--- src/rtl/hsb_pkg.sv ---
// Shared constants for the hazard scoreboard: default geometry, stage indices
// and forward-select encodings.
package hsb_pkg;
  localparam int REG_ADDR_W_DEF = 5;
  localparam int DEPTH_DEF      = 3;

  localparam int STG_E = 1;
  localparam int STG_M = 2;
  localparam int STG_W = 3;

  localparam int FWD_RF = 0;
endpackage

--- src/rtl/hsb_port_match.sv ---
// One read port's view of the scoreboard: youngest in-flight writer of src,
// its stage, and whether its result is still too young to forward.
module hsb_port_match
  import hsb_pkg::*;
#(
  parameter int REG_ADDR_W = REG_ADDR_W_DEF,
  parameter int DEPTH      = DEPTH_DEF,
  parameter int SEL_W      = $clog2(DEPTH + 1)
) (
  input  logic                                 src_en,
  input  logic [REG_ADDR_W-1:0]                src,
  input  logic [DEPTH-1:1]                     vld,
  input  logic [DEPTH-1:1][REG_ADDR_W-1:0]     dest,
  input  logic [DEPTH-1:1][SEL_W-1:0]          rdy,
  output logic                                 hit,
  output logic [SEL_W-1:0]                     stg,
  output logic                                 hazard
);

  // Oldest-to-youngest scan so the lowest matching stage is left standing.
  always_comb begin
    hit    = 1'b0;
    stg    = '0;
    hazard = 1'b0;
    for (int s = DEPTH - 1; s >= 1; s--) begin
      if (src_en && vld[s] && dest[s] == src) begin
        hit    = 1'b1;
        stg    = SEL_W'(s);
        hazard = (s + 1) < int'(rdy[s]);
      end
    end
  end

endmodule

--- src/rtl/hazard_scoreboard.sv ---
// Depth/port-generic stall and forwarding controller for the MIPS pipeline.
// Optional stall counter enabled by defining HSB_PERF_CNT_EN.
module hazard_scoreboard
  import hsb_pkg::*;
#(
  parameter int REG_ADDR_W   = REG_ADDR_W_DEF,
  parameter int NUM_RD_PORTS = 2,
  parameter int DEPTH        = DEPTH_DEF,
  parameter int SEL_W        = $clog2(DEPTH + 1)
`ifdef HSB_PERF_CNT_EN
  ,
  parameter int CNT_W        = 16
`endif
) (
  input  logic                                 clk,
  input  logic                                 reset,
  input  logic                                 valid_d,
  input  logic                                 kill_d,
  input  logic                                 hold,
  input  logic                                 wr_en_d,
  input  logic [REG_ADDR_W-1:0]                dest_d,
  input  logic [SEL_W-1:0]                     rdy_stage_d,
  input  logic [NUM_RD_PORTS*REG_ADDR_W-1:0]   src_d,
  input  logic [NUM_RD_PORTS-1:0]              src_use_d,
  output logic                                 stall_f,
  output logic                                 stall_d,
  output logic                                 flush_e,
  output logic [NUM_RD_PORTS*SEL_W-1:0]        fwd_sel_e
`ifdef HSB_PERF_CNT_EN
  ,
  output logic [CNT_W-1:0]                     stall_cnt
`endif
);

  // Entry DEPTH is never consulted (write-first register file), so only
  // stages E..DEPTH-1 are held.
  logic [DEPTH-1:1]                     vld_pipe;
  logic [DEPTH-1:1][REG_ADDR_W-1:0]     dest_pipe;
  logic [DEPTH-1:1][SEL_W-1:0]          rdy_pipe;

  logic [NUM_RD_PORTS-1:0]              hit, hazard;
  logic [NUM_RD_PORTS-1:0][SEL_W-1:0]   stg;
  logic                                 d_live, stall, issue, rec;
  logic [SEL_W-1:0]                     rdy_clamp;
  logic [NUM_RD_PORTS*SEL_W-1:0]        fwd_nxt;

  assign d_live = valid_d & ~kill_d;

  genvar p;
  generate
    for (p = 0; p < NUM_RD_PORTS; p++) begin : g_port
      hsb_port_match #(
        .REG_ADDR_W (REG_ADDR_W),
        .DEPTH      (DEPTH),
        .SEL_W      (SEL_W)
      ) u_pm (
        .src_en (src_use_d[p] & d_live),
        .src    (src_d[p*REG_ADDR_W +: REG_ADDR_W]),
        .vld    (vld_pipe),
        .dest   (dest_pipe),
        .rdy    (rdy_pipe),
        .hit    (hit[p]),
        .stg    (stg[p]),
        .hazard (hazard[p])
      );
    end
  endgenerate

  assign stall   = |hazard;
  assign stall_f = hold | stall;
  assign stall_d = hold | stall;
  assign flush_e = ~hold & stall;
  assign issue   = d_live & ~stall;
  assign rec     = issue & wr_en_d & (dest_d != '0);

  always_comb begin
    rdy_clamp = rdy_stage_d;
    if (rdy_stage_d == '0 || int'(rdy_stage_d) > DEPTH) rdy_clamp = SEL_W'(DEPTH);
  end

  always_comb begin
    fwd_nxt = {NUM_RD_PORTS{SEL_W'(FWD_RF)}};
    if (issue) begin
      for (int i = 0; i < NUM_RD_PORTS; i++)
        if (hit[i]) fwd_nxt[i*SEL_W +: SEL_W] = stg[i] + SEL_W'(1);
    end
  end

  always_ff @(posedge clk) begin
    if (reset) begin
      vld_pipe  <= '0;
      fwd_sel_e <= {NUM_RD_PORTS{SEL_W'(FWD_RF)}};
    end else if (!hold) begin
      vld_pipe[STG_E]  <= rec;
      dest_pipe[STG_E] <= dest_d;
      rdy_pipe[STG_E]  <= rdy_clamp;
      for (int s = STG_E + 1; s <= DEPTH - 1; s++) begin
        vld_pipe[s]  <= vld_pipe[s-1];
        dest_pipe[s] <= dest_pipe[s-1];
        rdy_pipe[s]  <= rdy_pipe[s-1];
      end
      fwd_sel_e <= fwd_nxt;
    end
  end

`ifdef HSB_PERF_CNT_EN
  always_ff @(posedge clk) begin
    if (reset) stall_cnt <= '0;
    else if (!hold && stall && stall_cnt != '1) stall_cnt <= stall_cnt + 1'b1;
  end
`endif

endmodule

--- config.mk ---
export PLATFORM = asap7
export DESIGN_NAME = hazard_scoreboard
export DESIGN_NICKNAME = d
export VERILOG_FILES = /design/src/rtl/hsb_pkg.sv /design/src/rtl/hsb_port_match.sv /design/src/rtl/hazard_scoreboard.sv
export SDC_FILE = /design/constraint.sdc
export NUM_CORES = 1
export LEC_CHECK = 0
export BUFFER_PORTS_ARGS = -buffer_cell BUFx4_ASAP7_75t_R
export CORE_MARGIN = 2.5
export CORE_UTILIZATION = 55
export CORNER = TC
export DETAILED_ROUTE_END_ITERATION = 10
export PLACE_DENSITY_LB_ADDON = 0.15
export SYNTH_ARGS = -nofsm -noshare
export SYNTH_HDL_FRONTEND = slang
export SYNTH_HIERARCHICAL = 1
export SYNTH_MINIMUM_KEEP_SIZE = 0
export SYNTH_SLANG_ARGS = --single-unit
--- constraint.sdc ---
# times in ps, capacitances in fF
create_clock -name clk -period 550 [get_ports clk]
set_input_delay 110 -clock clk [delete_from_list [all_inputs] [get_ports clk]]
set_output_delay 110 -clock clk [all_outputs]
set_load 5 [all_outputs]
**Word-level counts from Yosys, hierarchy flattened**

Cells that the tools add are included.

- Register bits: 18
- Latch bits: 0
- Memory bits (writable): 0
- Memory bits (read-only): 0
- Input port bits: 25
- Word-level logic and storage cells: 49
- Memories kept: 0

- $add $sub $neg: 2
- Multiply operators: 0
- Div/mod/pow operators: 0
- Magnitude comparators: 1
- Eq/ne operators: 4
- Shifts and indexed selects: 0
- Muxes and demuxes: 13
- Bitwise gates (word level): 12
- Reductions and logical operators: 12

Operators with widths:

| operator | count |
|---|---|
| == test 5 bit | 4 |
| two-way mux 2 bit | 6 |
| logical AND 1 bit | 8 |
| AND 1 bit | 7 |
| two-way mux 1 bit | 6 |
| nonzero test 5 bit | 1 |
| adder 2 x 1 -> 2 bit (second input constant) | 2 |
| two-way mux 4 bit | 1 |
| inverter 1 bit | 4 |
| zero test 2 bit | 1 |
| less-than comparator 2 bit (first input constant) | 1 |
| AND reduction 2 bit | 1 |
| OR reduction 2 bit | 1 |
| bitwise OR 1 bit | 1 |

**Depth between registers and ports, before layout**

Gate-level depths: netlist (run 1).

- Depth after elaboration: 11
- Depth in mapped cells: 9

**Hierarchy**

Netlist (run 1), hierarchy kept.

Modules (own cells, without submodules):

| module | times used | cells an instance | area each (um2) |
|---|---|---|---|
| hazard_scoreboard | 1 | 103 | 13.093 |
| hsb_port_match | 2 | 23 | 2.654 |

**Worst setup path after synthesis (run 1)**

Ideal clock, no wire load.

- Path kind: input to output
- Start: in kill_d
- End: out stall_f
- Arrival time: 335.5 ps
- Required time: 440.0 ps
- Slack: 104.5 ps
- Stages: 8
- Cells stage by stage: INVx1 -> AND3x1 -> OA211x2 -> AND4x1 -> BUFx6f -> AND3x2 -> OR3x1 -> BUFx2

- Longest elaborated chain between the ends: 8
- Elaborated cells on any way between the ends: 12
- Classes of those cells: 2 x mux; 5 x bitwise; 5 x reduce/logical

Ends and longest elaborated chain:

| element | line | RTL |
|---|---|---|
| start, declared | hazard_scoreboard.sv:18 | `input logic kill_d,` |
| inverter 1 bit | hazard_scoreboard.sv:47 | `assign d_live = valid_d & ~kill_d;` |
| AND 1 bit | hazard_scoreboard.sv:47 |  |
| AND 1 bit | hazard_scoreboard.sv:57 | `.src_en (src_use_d[p] & d_live),` |
| logical AND 1 bit (2 in series) | hsb_port_match.sv:26 | `if (src_en && vld[s] && dest[s] == src) begin` |
| two-way mux 1 bit | hsb_port_match.sv:26 |  |
| net hazard[1] | hazard_scoreboard.sv:41 | `logic [NUM_RD_PORTS-1:0] hit, hazard;` |
| OR reduction 2 bit | hazard_scoreboard.sv:69 | `assign stall = \|hazard;` |
| bitwise OR 1 bit | - |  |
| end, declared | hazard_scoreboard.sv:25 | `output logic stall_f,` |

The timed path passes the listed nets, and every way through them passes these cells.

**Final worst setup path (run 1)**

- Start: in kill_d
- End: out flush_e

- Longest elaborated chain between the ends: 8
- Elaborated cells on any way between the ends: 12
- Classes of those cells: 2 x mux; 5 x bitwise; 5 x reduce/logical

Ends and longest elaborated chain:

| element | line | RTL |
|---|---|---|
| inverter 1 bit | hazard_scoreboard.sv:47 |  |
| AND 1 bit | hazard_scoreboard.sv:47 |  |
| AND 1 bit | hazard_scoreboard.sv:57 |  |
| logical AND 1 bit (2 in series) | hsb_port_match.sv:26 |  |
| two-way mux 1 bit | hsb_port_match.sv:26 |  |
| net hazard[0] | hazard_scoreboard.sv:41 |  |
| OR reduction 2 bit | hazard_scoreboard.sv:69 |  |
| AND 1 bit | hazard_scoreboard.sv:72 | `assign flush_e = ~hold & stall;` |
| end, declared | hazard_scoreboard.sv:27 | `output logic flush_e,` |

The timed path passes the listed nets, and every way through them passes these cells.

==> results.md, run 1 <==
- Vias in the first global route: 1,253
- Syn_area_per_cell: 0.123 sq um
- Worst Path Required: 440 ps
- Die ar.: around 110 sq um
- # resized after CTS: 0
- DRT antenna net count: 0
- DR vias/cell: 5.84
- Max-Cap Viols: 0
- Share of layout cells above drive strength 1: 45.9%
- Cells after synthesis: 141
- Fin area: 21.2 sq um
- Clock buffer depth: 2
- # port buffers: 31
- Worst path slowest cell: AND4x1
- Net Sw Power: 0.0000288 W
- Clock root buffer: BUFx2
- Num Clock Sinks: 18
- TritonRoute pass-1 iters: 2
- Cell Int Power: between 0.00007 and 0.00008 W
- Die H: 10.6 microns
- Final hold viol count: 0
- Post-place instance area: 20.8 sq um
- Antenna diodes: 0
- Crit path max fanout: 5
- Worst-Skew Late Latency: 46 ps
- Nets: ~200
- Area grow syn2layout: 21.9%
- VDD IR max: between 0.002 and 0.0025 V
- GRT Overall Usage: a little under 4%
- GP Congestion: 0.481
- Pwr per Cell Area: 4720 nW/um^2
- Seq pwr share: 45.5%
- Critical path class: in -> out
- Synthesized area: roughly 17 sq um
- Clock skew: 3.29 ps
- Die width: around 11 microns
- WL/cell: 1.68 microns
- Yosys warnings: 34
- Crit path capture type: output pin
- Top Ports: 32
- Outcome: completed
- Pin count of the biggest net entering global routing: 19
- Fmax: 2140 MHz
- CTS tree: built
- Slew Viols, Final: 0
- Crit path largest cell delay: about 48 ps
- GRT overflow: 0
- DPL Wire Length: 304 microns
- # hold bufs at CTS: 0
- Minimum clock period: about 470 ps
- Comb pwr share: 32.8%
- Startpoint types: primary input
- Crit path cell chain: BUFx4 -> INVx1 -> AND3x1 -> OA211x2 -> AND4x1 -> AND3x2 -> NOR2x1 -> NOR2x1 -> BUFx4
- Final setup fails: 0
- Sum of negative setup slack: 0 ps
- Via count: between 1,000 and 1,500
- Sw Ratio: 28.8%
- Std-Cell Core Area: approximately 30 sq um
- Crit path buf inv count: 3
- Initial drt markers: 19
- WP data arrival: 357 ps
- Max transition margin: between 70 and 80%
- Unrepaired setup endpoints after global routing: false
- Drc violations: 0
- Synth Net Count: 166
- Total chip power: 0.0000999 W
- HP Class: reg -> reg
- Final core utilization: 70.4%
- Clk slew on worst S/H paths: about 33 ps
- First-pass GRT wire length: 567 microns
- Routed wire length: 352 microns
- Hold WS: 51.5 ps
- Tightest Pin Transition: 77.7 ps
- Post-CTS setup buffer count: 0
- P_leak: 18.7 nW
- Initial Util: between 50 and 60%
- CTS buffer count: 3
- H-tree depth: 1
- Clock Power Share: 21.6%
- Fin crit share: between 80% and 90%
- Cell family with most CP delay: simple AND/OR/NAND/NOR gates
- Row count: 20
## power groups by stage
stage	registers (W)	clock network [W]	logic, W
floorplan	0.0000469	0	0.0000253
global placement	0.0000471	0	0.0000324
detailed placement	0.0000471	0	0.0000326
CTS	0.0000455	0.0000220	0.0000328
global route	0.0000457	0.0000230	0.0000341
finish	0.0000455	0.0000216	0.0000328
## metal layers
layer / wire length (microns) / track usage [%]
M2: 125 / 6.92
M3: 160 / 7.64
M4: 35 / 2.23
M5: 30 / 2.40
M6: 0 / 0
M7: 0 / 0
## metrics by stage
step / setup slack [ps] / cells
finish: 83.4 / 210
global route: 72.0 / 210
CTS: 83.1 / 210
detailed placement: 83.0 / 206
global placement: 88.7 / 206
floorplan: 105 / 141
## area by class of cell
| class | instances | area, sq um |
|---|---|---|
| clock buffers | 4 | 0.335 |
| inverters | 31 | 1.36 |
| multi-input cells | 86 | 9.89 |
| repair buffers | 31 | 3.16 |
| fillers | 180 | 8.88 |
| flip-flops and latches | 18 | 5.25 |
| well taps | 40 | 1.17 |
## path summary, 6_finish.rpt
check                                                from                        end  slack (ps)  depth (start not counted)
worst max-delay path                               kill_d                    flush_e          83                          9
worst max register to register     dest_pipe[3]$_DFFE_PP_  fwd_sel_e[1]$_SDFFE_PP0N_         241                          8
worst min-delay path            rdy_pipe[0]$_SDFFCE_PP1P_  rdy_pipe[0]$_SDFFCE_PP1P_          51                          1
worst min register to register  rdy_pipe[0]$_SDFFCE_PP1P_  rdy_pipe[0]$_SDFFCE_PP1P_          51                          1
## state kept, by name, summed over array words and instances, names as in the netlist
register and cells:
dest_pipe 10, fwd_sel_e 4, rdy_pipe 2, vld_pipe 2
## layout by cell type, fill, tap and decap left out, types with 5 or more instances in the layout
master,count
AND4x1,5
AND3x1,8
AND2x2,6
OA21x2,7
DFFHQNx1,18
NAND2x1,8
INVx1,31
NOR2x1,5
BUFx4,31
XNOR2x2,10
Power figures use the tool's default switching activity.
==> run 2, diff against run 1 <==
--- a/config.mk
+++ b/config.mk
@@ -7,7 +7,7 @@
 export LEC_CHECK = 0
 export BUFFER_PORTS_ARGS = -buffer_cell BUFx4_ASAP7_75t_R
 export CORE_MARGIN = 2.5
-export CORE_UTILIZATION = 55
+export CORE_UTILIZATION = 54
 export CORNER = TC
 export DETAILED_ROUTE_END_ITERATION = 10
 export PLACE_DENSITY_LB_ADDON = 0.15
==> constraint.sdc (replaced) <==
# times in ps, capacitances in fF
create_clock -name clk -period 430 [get_ports clk]
set_input_delay 86 -clock clk [delete_from_list [all_inputs] [get_ports clk]]
set_output_delay 86 -clock clk [all_outputs]
set_load 5 [all_outputs]
==> run 2 against run 1 <==
Compared with the run above:
- first-iteration DRC count rose by 37%
- clock-buffer cell count is 1 lower
- highest routed layer unchanged
- clock power rose by 5%
- critical endpoint unchanged
- sequential power rose by 28%
- largest power group unchanged
- worst setup slack lost 56 ps
- critical path depth fell by 1
- final cell count increased by 0.48%
- via count is 7.1% higher
==> results.md, run 2 (synthesis gave the netlist of run 1 again) <==
- Nets: 198
- Row count: 20
- Final hold viol count: 0
- Die width: 10.7 microns
- Final setup fails: 0
- DR vias/cell: 6.22
- CTS buffer count: 3
- Clock buffer depth: 2
- GRT overflow: 0
- Hold WS: 54.0 ps
- # port buffers: 31
- VDD IR max: 0.00277 V
- Unrepaired setup endpoints after global routing: false
- H-tree depth: 1
- Fin crit share: 93.6%
- GP Congestion: 0.476
- Critical path class: reg -> out
- Via count: 1,313
- Tightest Pin Transition: 78.3 ps
- Drc violations: 0
- TritonRoute pass-1 iters: 2
- # hold bufs at CTS: 0
- Crit path capture type: output pin
- DPL Wire Length: 316 microns
- HP Class: reg -> reg
- Pin count of the biggest net entering global routing: 19
- Startpoint types: flop
- Sum of negative setup slack: 0 ps
- Largest registers: dest_pipe (10), fwd_sel_e (4)
- Std-Cell Core Area: 30.3 sq um
- Crit path max fanout: 4
- Num Clock Sinks: 18
- Max reg flops: 10
- Max transition margin: between 70% and 80%
- Reg with most FFs: dest_pipe
- WL/cell: 1.72 microns
- Leading cell types in the layout, fill and taps excluded: 31 x INVx1, 31 x BUFx4, 18 x DFFHQNx1
- Worst-Skew Late Latency: 45 ps
- Die H: 10.7 microns
- Clock root buffer: BUFx2
- Vias in the first global route: between 1,000 and 1,500
- GRT Overall Usage: under 10%
- Max-Cap Viols: 0
- Top Ports: 32
- Initial drt markers: 26
- Pwr per Cell Area: roughly 5800 nW/um^2
- Minimum clock period: 403 ps
- First-pass GRT wire length: 572 microns
- Post-CTS setup buffer count: 0
- Clock skew: 3.19 ps
- Clk slew on worst S/H paths: 32 ps
- Final worst slack: around 27 ps
- DRT antenna net count: 0
- CTS tree: built
- WP data arrival: 317 ps
- Fmax: around 2500 MHz
- Routed wire length: 362 microns
- Die ar.: 114 sq um
- Total chip power: 0.000123 W
- Antenna diodes: 0
- P_leak: 19.0 nW
- Area grow syn2layout: 22.3%
- Share of layout cells above drive strength 1: 46.2%
- Slew Viols, Final: 0
- Worst slack, placed: between 30 and 40 ps
- Initial Util: 57.2%
- Outcome: completed
- # resized after CTS: 0
- Worst Path Required: 344 ps
## run 2: changes by cell type in the layout (fill, tap and decap cells not counted), sizes merged
cell,before,now
BUF,35,36
## run 2: report_power, final
group | internal [W] | switching [W]
clock network | 0.00000731 | 0.0000154
logic | 0.0000237 | 0.0000183
registers | 0.0000558 | 0.00000225
## run 2: area by class of cell
| cell class | count | area, sq um |
|---|---|---|
| Fill cell | 175 | 9.11 |
| Multi-Input combinational cell | 86 | 9.89 |
| Sequential cell | 18 | 5.25 |
| Timing Repair Buffer | 33 | 3.34 |
| Tap cell | 40 | 1.17 |
| Inverter | 31 | 1.36 |
| Clock buffer | 3 | 0.219 |
## run 2: final timing paths
path | end | slack (ps) | depth (start not counted) | start
worst max-delay path | flush_e | 27 | 8 | dest_pipe[1]$_DFFE_PP_
worst max register to register | vld_pipe[1]$_SDFFE_PP0N_ | 138 | 8 | dest_pipe[1]$_DFFE_PP_
worst min register to register | rdy_pipe[0]$_SDFFCE_PP1P_ | 54 | 1 | rdy_pipe[0]$_SDFFCE_PP1P_
worst min-delay path | rdy_pipe[0]$_SDFFCE_PP1P_ | 54 | 1 | rdy_pipe[0]$_SDFFCE_PP1P_
## run 2: routing by layer
layer	wire length (microns)	track usage, %	up-vias
M1	-	-	515
M2	130	7.46	694
M3	162	7.47	78
M4	32	1.82	26
M5	36	2.74	0
M6	0	0	0
M7	0	0	-
## run 2: worst max-delay path, cell delays in order (launching register included)
cell and delay, ps:
DFFHQNx1 60, INVx1 28, XNOR2x1 29, AND2x2 23, AND4x1 35, AND3x2 32, NOR2x1 20, NOR2x1 13
BUFx4 30
## run 2: stage by stage
step | std cells | util [%] | area, sq um
2_1_floorplan | 141 | - | 17.4
3_3_place_gp | 208 | 69.2 | 21.0
3_5_place_dp | 208 | 69.2 | 21.0
4_1_cts | 211 | 70.0 | 21.2
5_1_grt | 211 | 70.0 | 21.2
6_report | 211 | 70.0 | 21.2
==> run 3, diff against run 2 <==
--- a/config.mk
+++ b/config.mk
@@ -11,6 +11,7 @@
 export CORNER = TC
 export DETAILED_ROUTE_END_ITERATION = 10
 export PLACE_DENSITY_LB_ADDON = 0.15
+export REMOVE_ABC_BUFFERS = 1
 export SYNTH_ARGS = -nofsm -noshare
 export SYNTH_HDL_FRONTEND = slang
 export SYNTH_HIERARCHICAL = 1
==> run 3 against run 2 <==
Compared with the run above:
- register-to-register slack about the same
- core utilization up 0.38 points
- worst setup slack worse by 1.4 ps
- highest routed layer unchanged
- die area unchanged
- first-iteration DRC count down 15%
- fmax down 0.35%
- largest power group unchanged
- non-clock buffer count unchanged
- critical path depth unchanged
==> results.md, run 3 (synthesis gave the netlist of run 1 again) <==
- Reg with most FFs: dest_pipe
- Worst Path Required: ~340 ps
- Post-CTS setup buffer count: 0
- # port buffers: 31
- Leading cell types in the layout, fill and taps excluded: 31 x INVx1, 31 x BUFx4, 18 x DFFHQNx1
- WP data arrival: 318 ps
- # resized after CTS: 0
- Vias in the first global route: ~1,200
- HP Class: reg -> reg
- Antenna diodes: 0
- Hold path cells: 1
- Routed wire length: 349 microns
- TritonRoute pass-1 iters: 3
- First-pass GRT wire length: 549 microns
- Std-Cell Core Area: 30.3 sq um
- # hold bufs at CTS: 0
- Area grow syn2layout: 22.9%
- H-tree depth: 1
- Unrepaired setup endpoints after global routing: false
- GRT overflow: 0
- Crit path capture type: output pin
- DRT antenna net count: 0
- WL/cell: roughly 1.6 microns
- Hold Startpoint: rdy_pipe[0]$_SDFFCE_PP1P_
- Die H: 10.7 microns
- Pin count of the biggest net entering global routing: 19
- Initial Util: 57.2%
- Reg2reg path depth: 8
- Clock skew: 3.70 ps
- Clk slew on worst S/H paths: about 34 ps
- Fin crit share: 93.9%
- Initial drt markers: 22
- Via count: 1,238
- Fmax: 2480 MHz
- Final setup fails: 0
- DPL Wire Length: 303 microns
- Die ar.: around 110 sq um
- Post-place instance area: 21.0 sq um
- Slew Viols, Final: 0
- Top Ports: 32
- P_leak: 19.1 nW
- Final hold viol count: 0
- Share of layout cells above drive strength 1: 46.5%
- VDD IR max: 0.00366 V
- Critical path class: reg -> out
- Nets: 198
- GRT Overall Usage: 3.78%
- Max transition margin: around 75%
- Die width: 10.7 microns
- Sum of negative setup slack: 0 ps
- Critical path launch point: dest_pipe[1]$_DFFE_PP_
- Row count: 20
- Hold WS: 51.9 ps
- FF-to-FF Start: dest_pipe[1]$_DFFE_PP_
- Crit path max fanout: 4
- Minimum clock period: a little over 400 ps
- Startpoint types: flop
- Clock buffer depth: 2
- Clock root buffer: BUFx2
- Fin area: 21.3 sq um
- Tightest Pin Transition: 81.1 ps
- Num Clock Sinks: 18
- Max reg flops: 10
- Worst-Skew Late Latency: 46 ps
- Largest registers: dest_pipe (10), fwd_sel_e (4)
- Pwr per Cell Area: 5990 nW/um^2
- Drc violations: 0
- DR vias/cell: 5.84
- Reg2Reg Setup Slack: 138 ps
- CTS tree: built
- Max-Cap Viols: 0
- GP Congestion: 0.487
- CTS buffer count: 3
- Outcome: completed
==> run 3: changes by cell type in the layout (fill, tap and decap cells not counted) <==
cell and delta:
BUFx4f +1
==> run 3: path summary, 6_finish.rpt <==
kind | endpoint
setup / recovery | flush_e
hold / removal | rdy_pipe[0]$_SDFFCE_PP1P_
setup reg to reg | fwd_sel_e[1]$_SDFFE_PP0N_
hold reg to reg | rdy_pipe[0]$_SDFFCE_PP1P_
==> run 3: metal layers <==
metal / vias up / track usage, % / routed length (microns)
M7: - / 0 / 0
M4: 19 / 2.61 / 44
M5: 0 / 1.91 / 27
M6: 0 / 0 / 0
M1: 517 / - / -
M3: 58 / 6.91 / 151
M2: 644 / 7.24 / 126
==> run 3: where the power goes <==
part / switching [W] / leakage, nW / internal [W]
Sequential: 0.00000237 / 4.06 / 0.0000558
Combinational: 0.0000182 / 14.7 / 0.0000237
Clock: 0.0000161 / 0.341 / 0.0000115
==> run 3: layout make-up <==
cell class / instances / area, sq um
multi-input combinational: 86 / 9.89
fill: 172 / 9.00
sequential: 18 / 5.25
timing repair buffer: 33 / 3.34
inverter: 31 / 1.36
tap: 40 / 1.17
clock buffer: 4 / 0.335
==> run 3: worst max-delay path: stages (launching register included) <==
cell      delay [ps]
DFFHQNx1          62
INVx1             29
XNOR2x1           29
AND2x2            22
AND4x1            35
AND3x2            32
NOR2x1            20
NOR2x1            13
BUFx4             30
==> run 3: stage by stage <==
step	cells	setup slack, ps	utilization (%)	power (W)
2_1_floorplan	135	54.7	-	0.0000905
3_3_place_gp	208	33.5	69.2	0.000102
3_5_place_dp	208	30.8	69.2	0.000102
4_1_cts	212	26.0	70.3	0.000128
5_1_grt	212	15.6	70.3	0.000131
6_report	212	26.0	70.3	0.000128
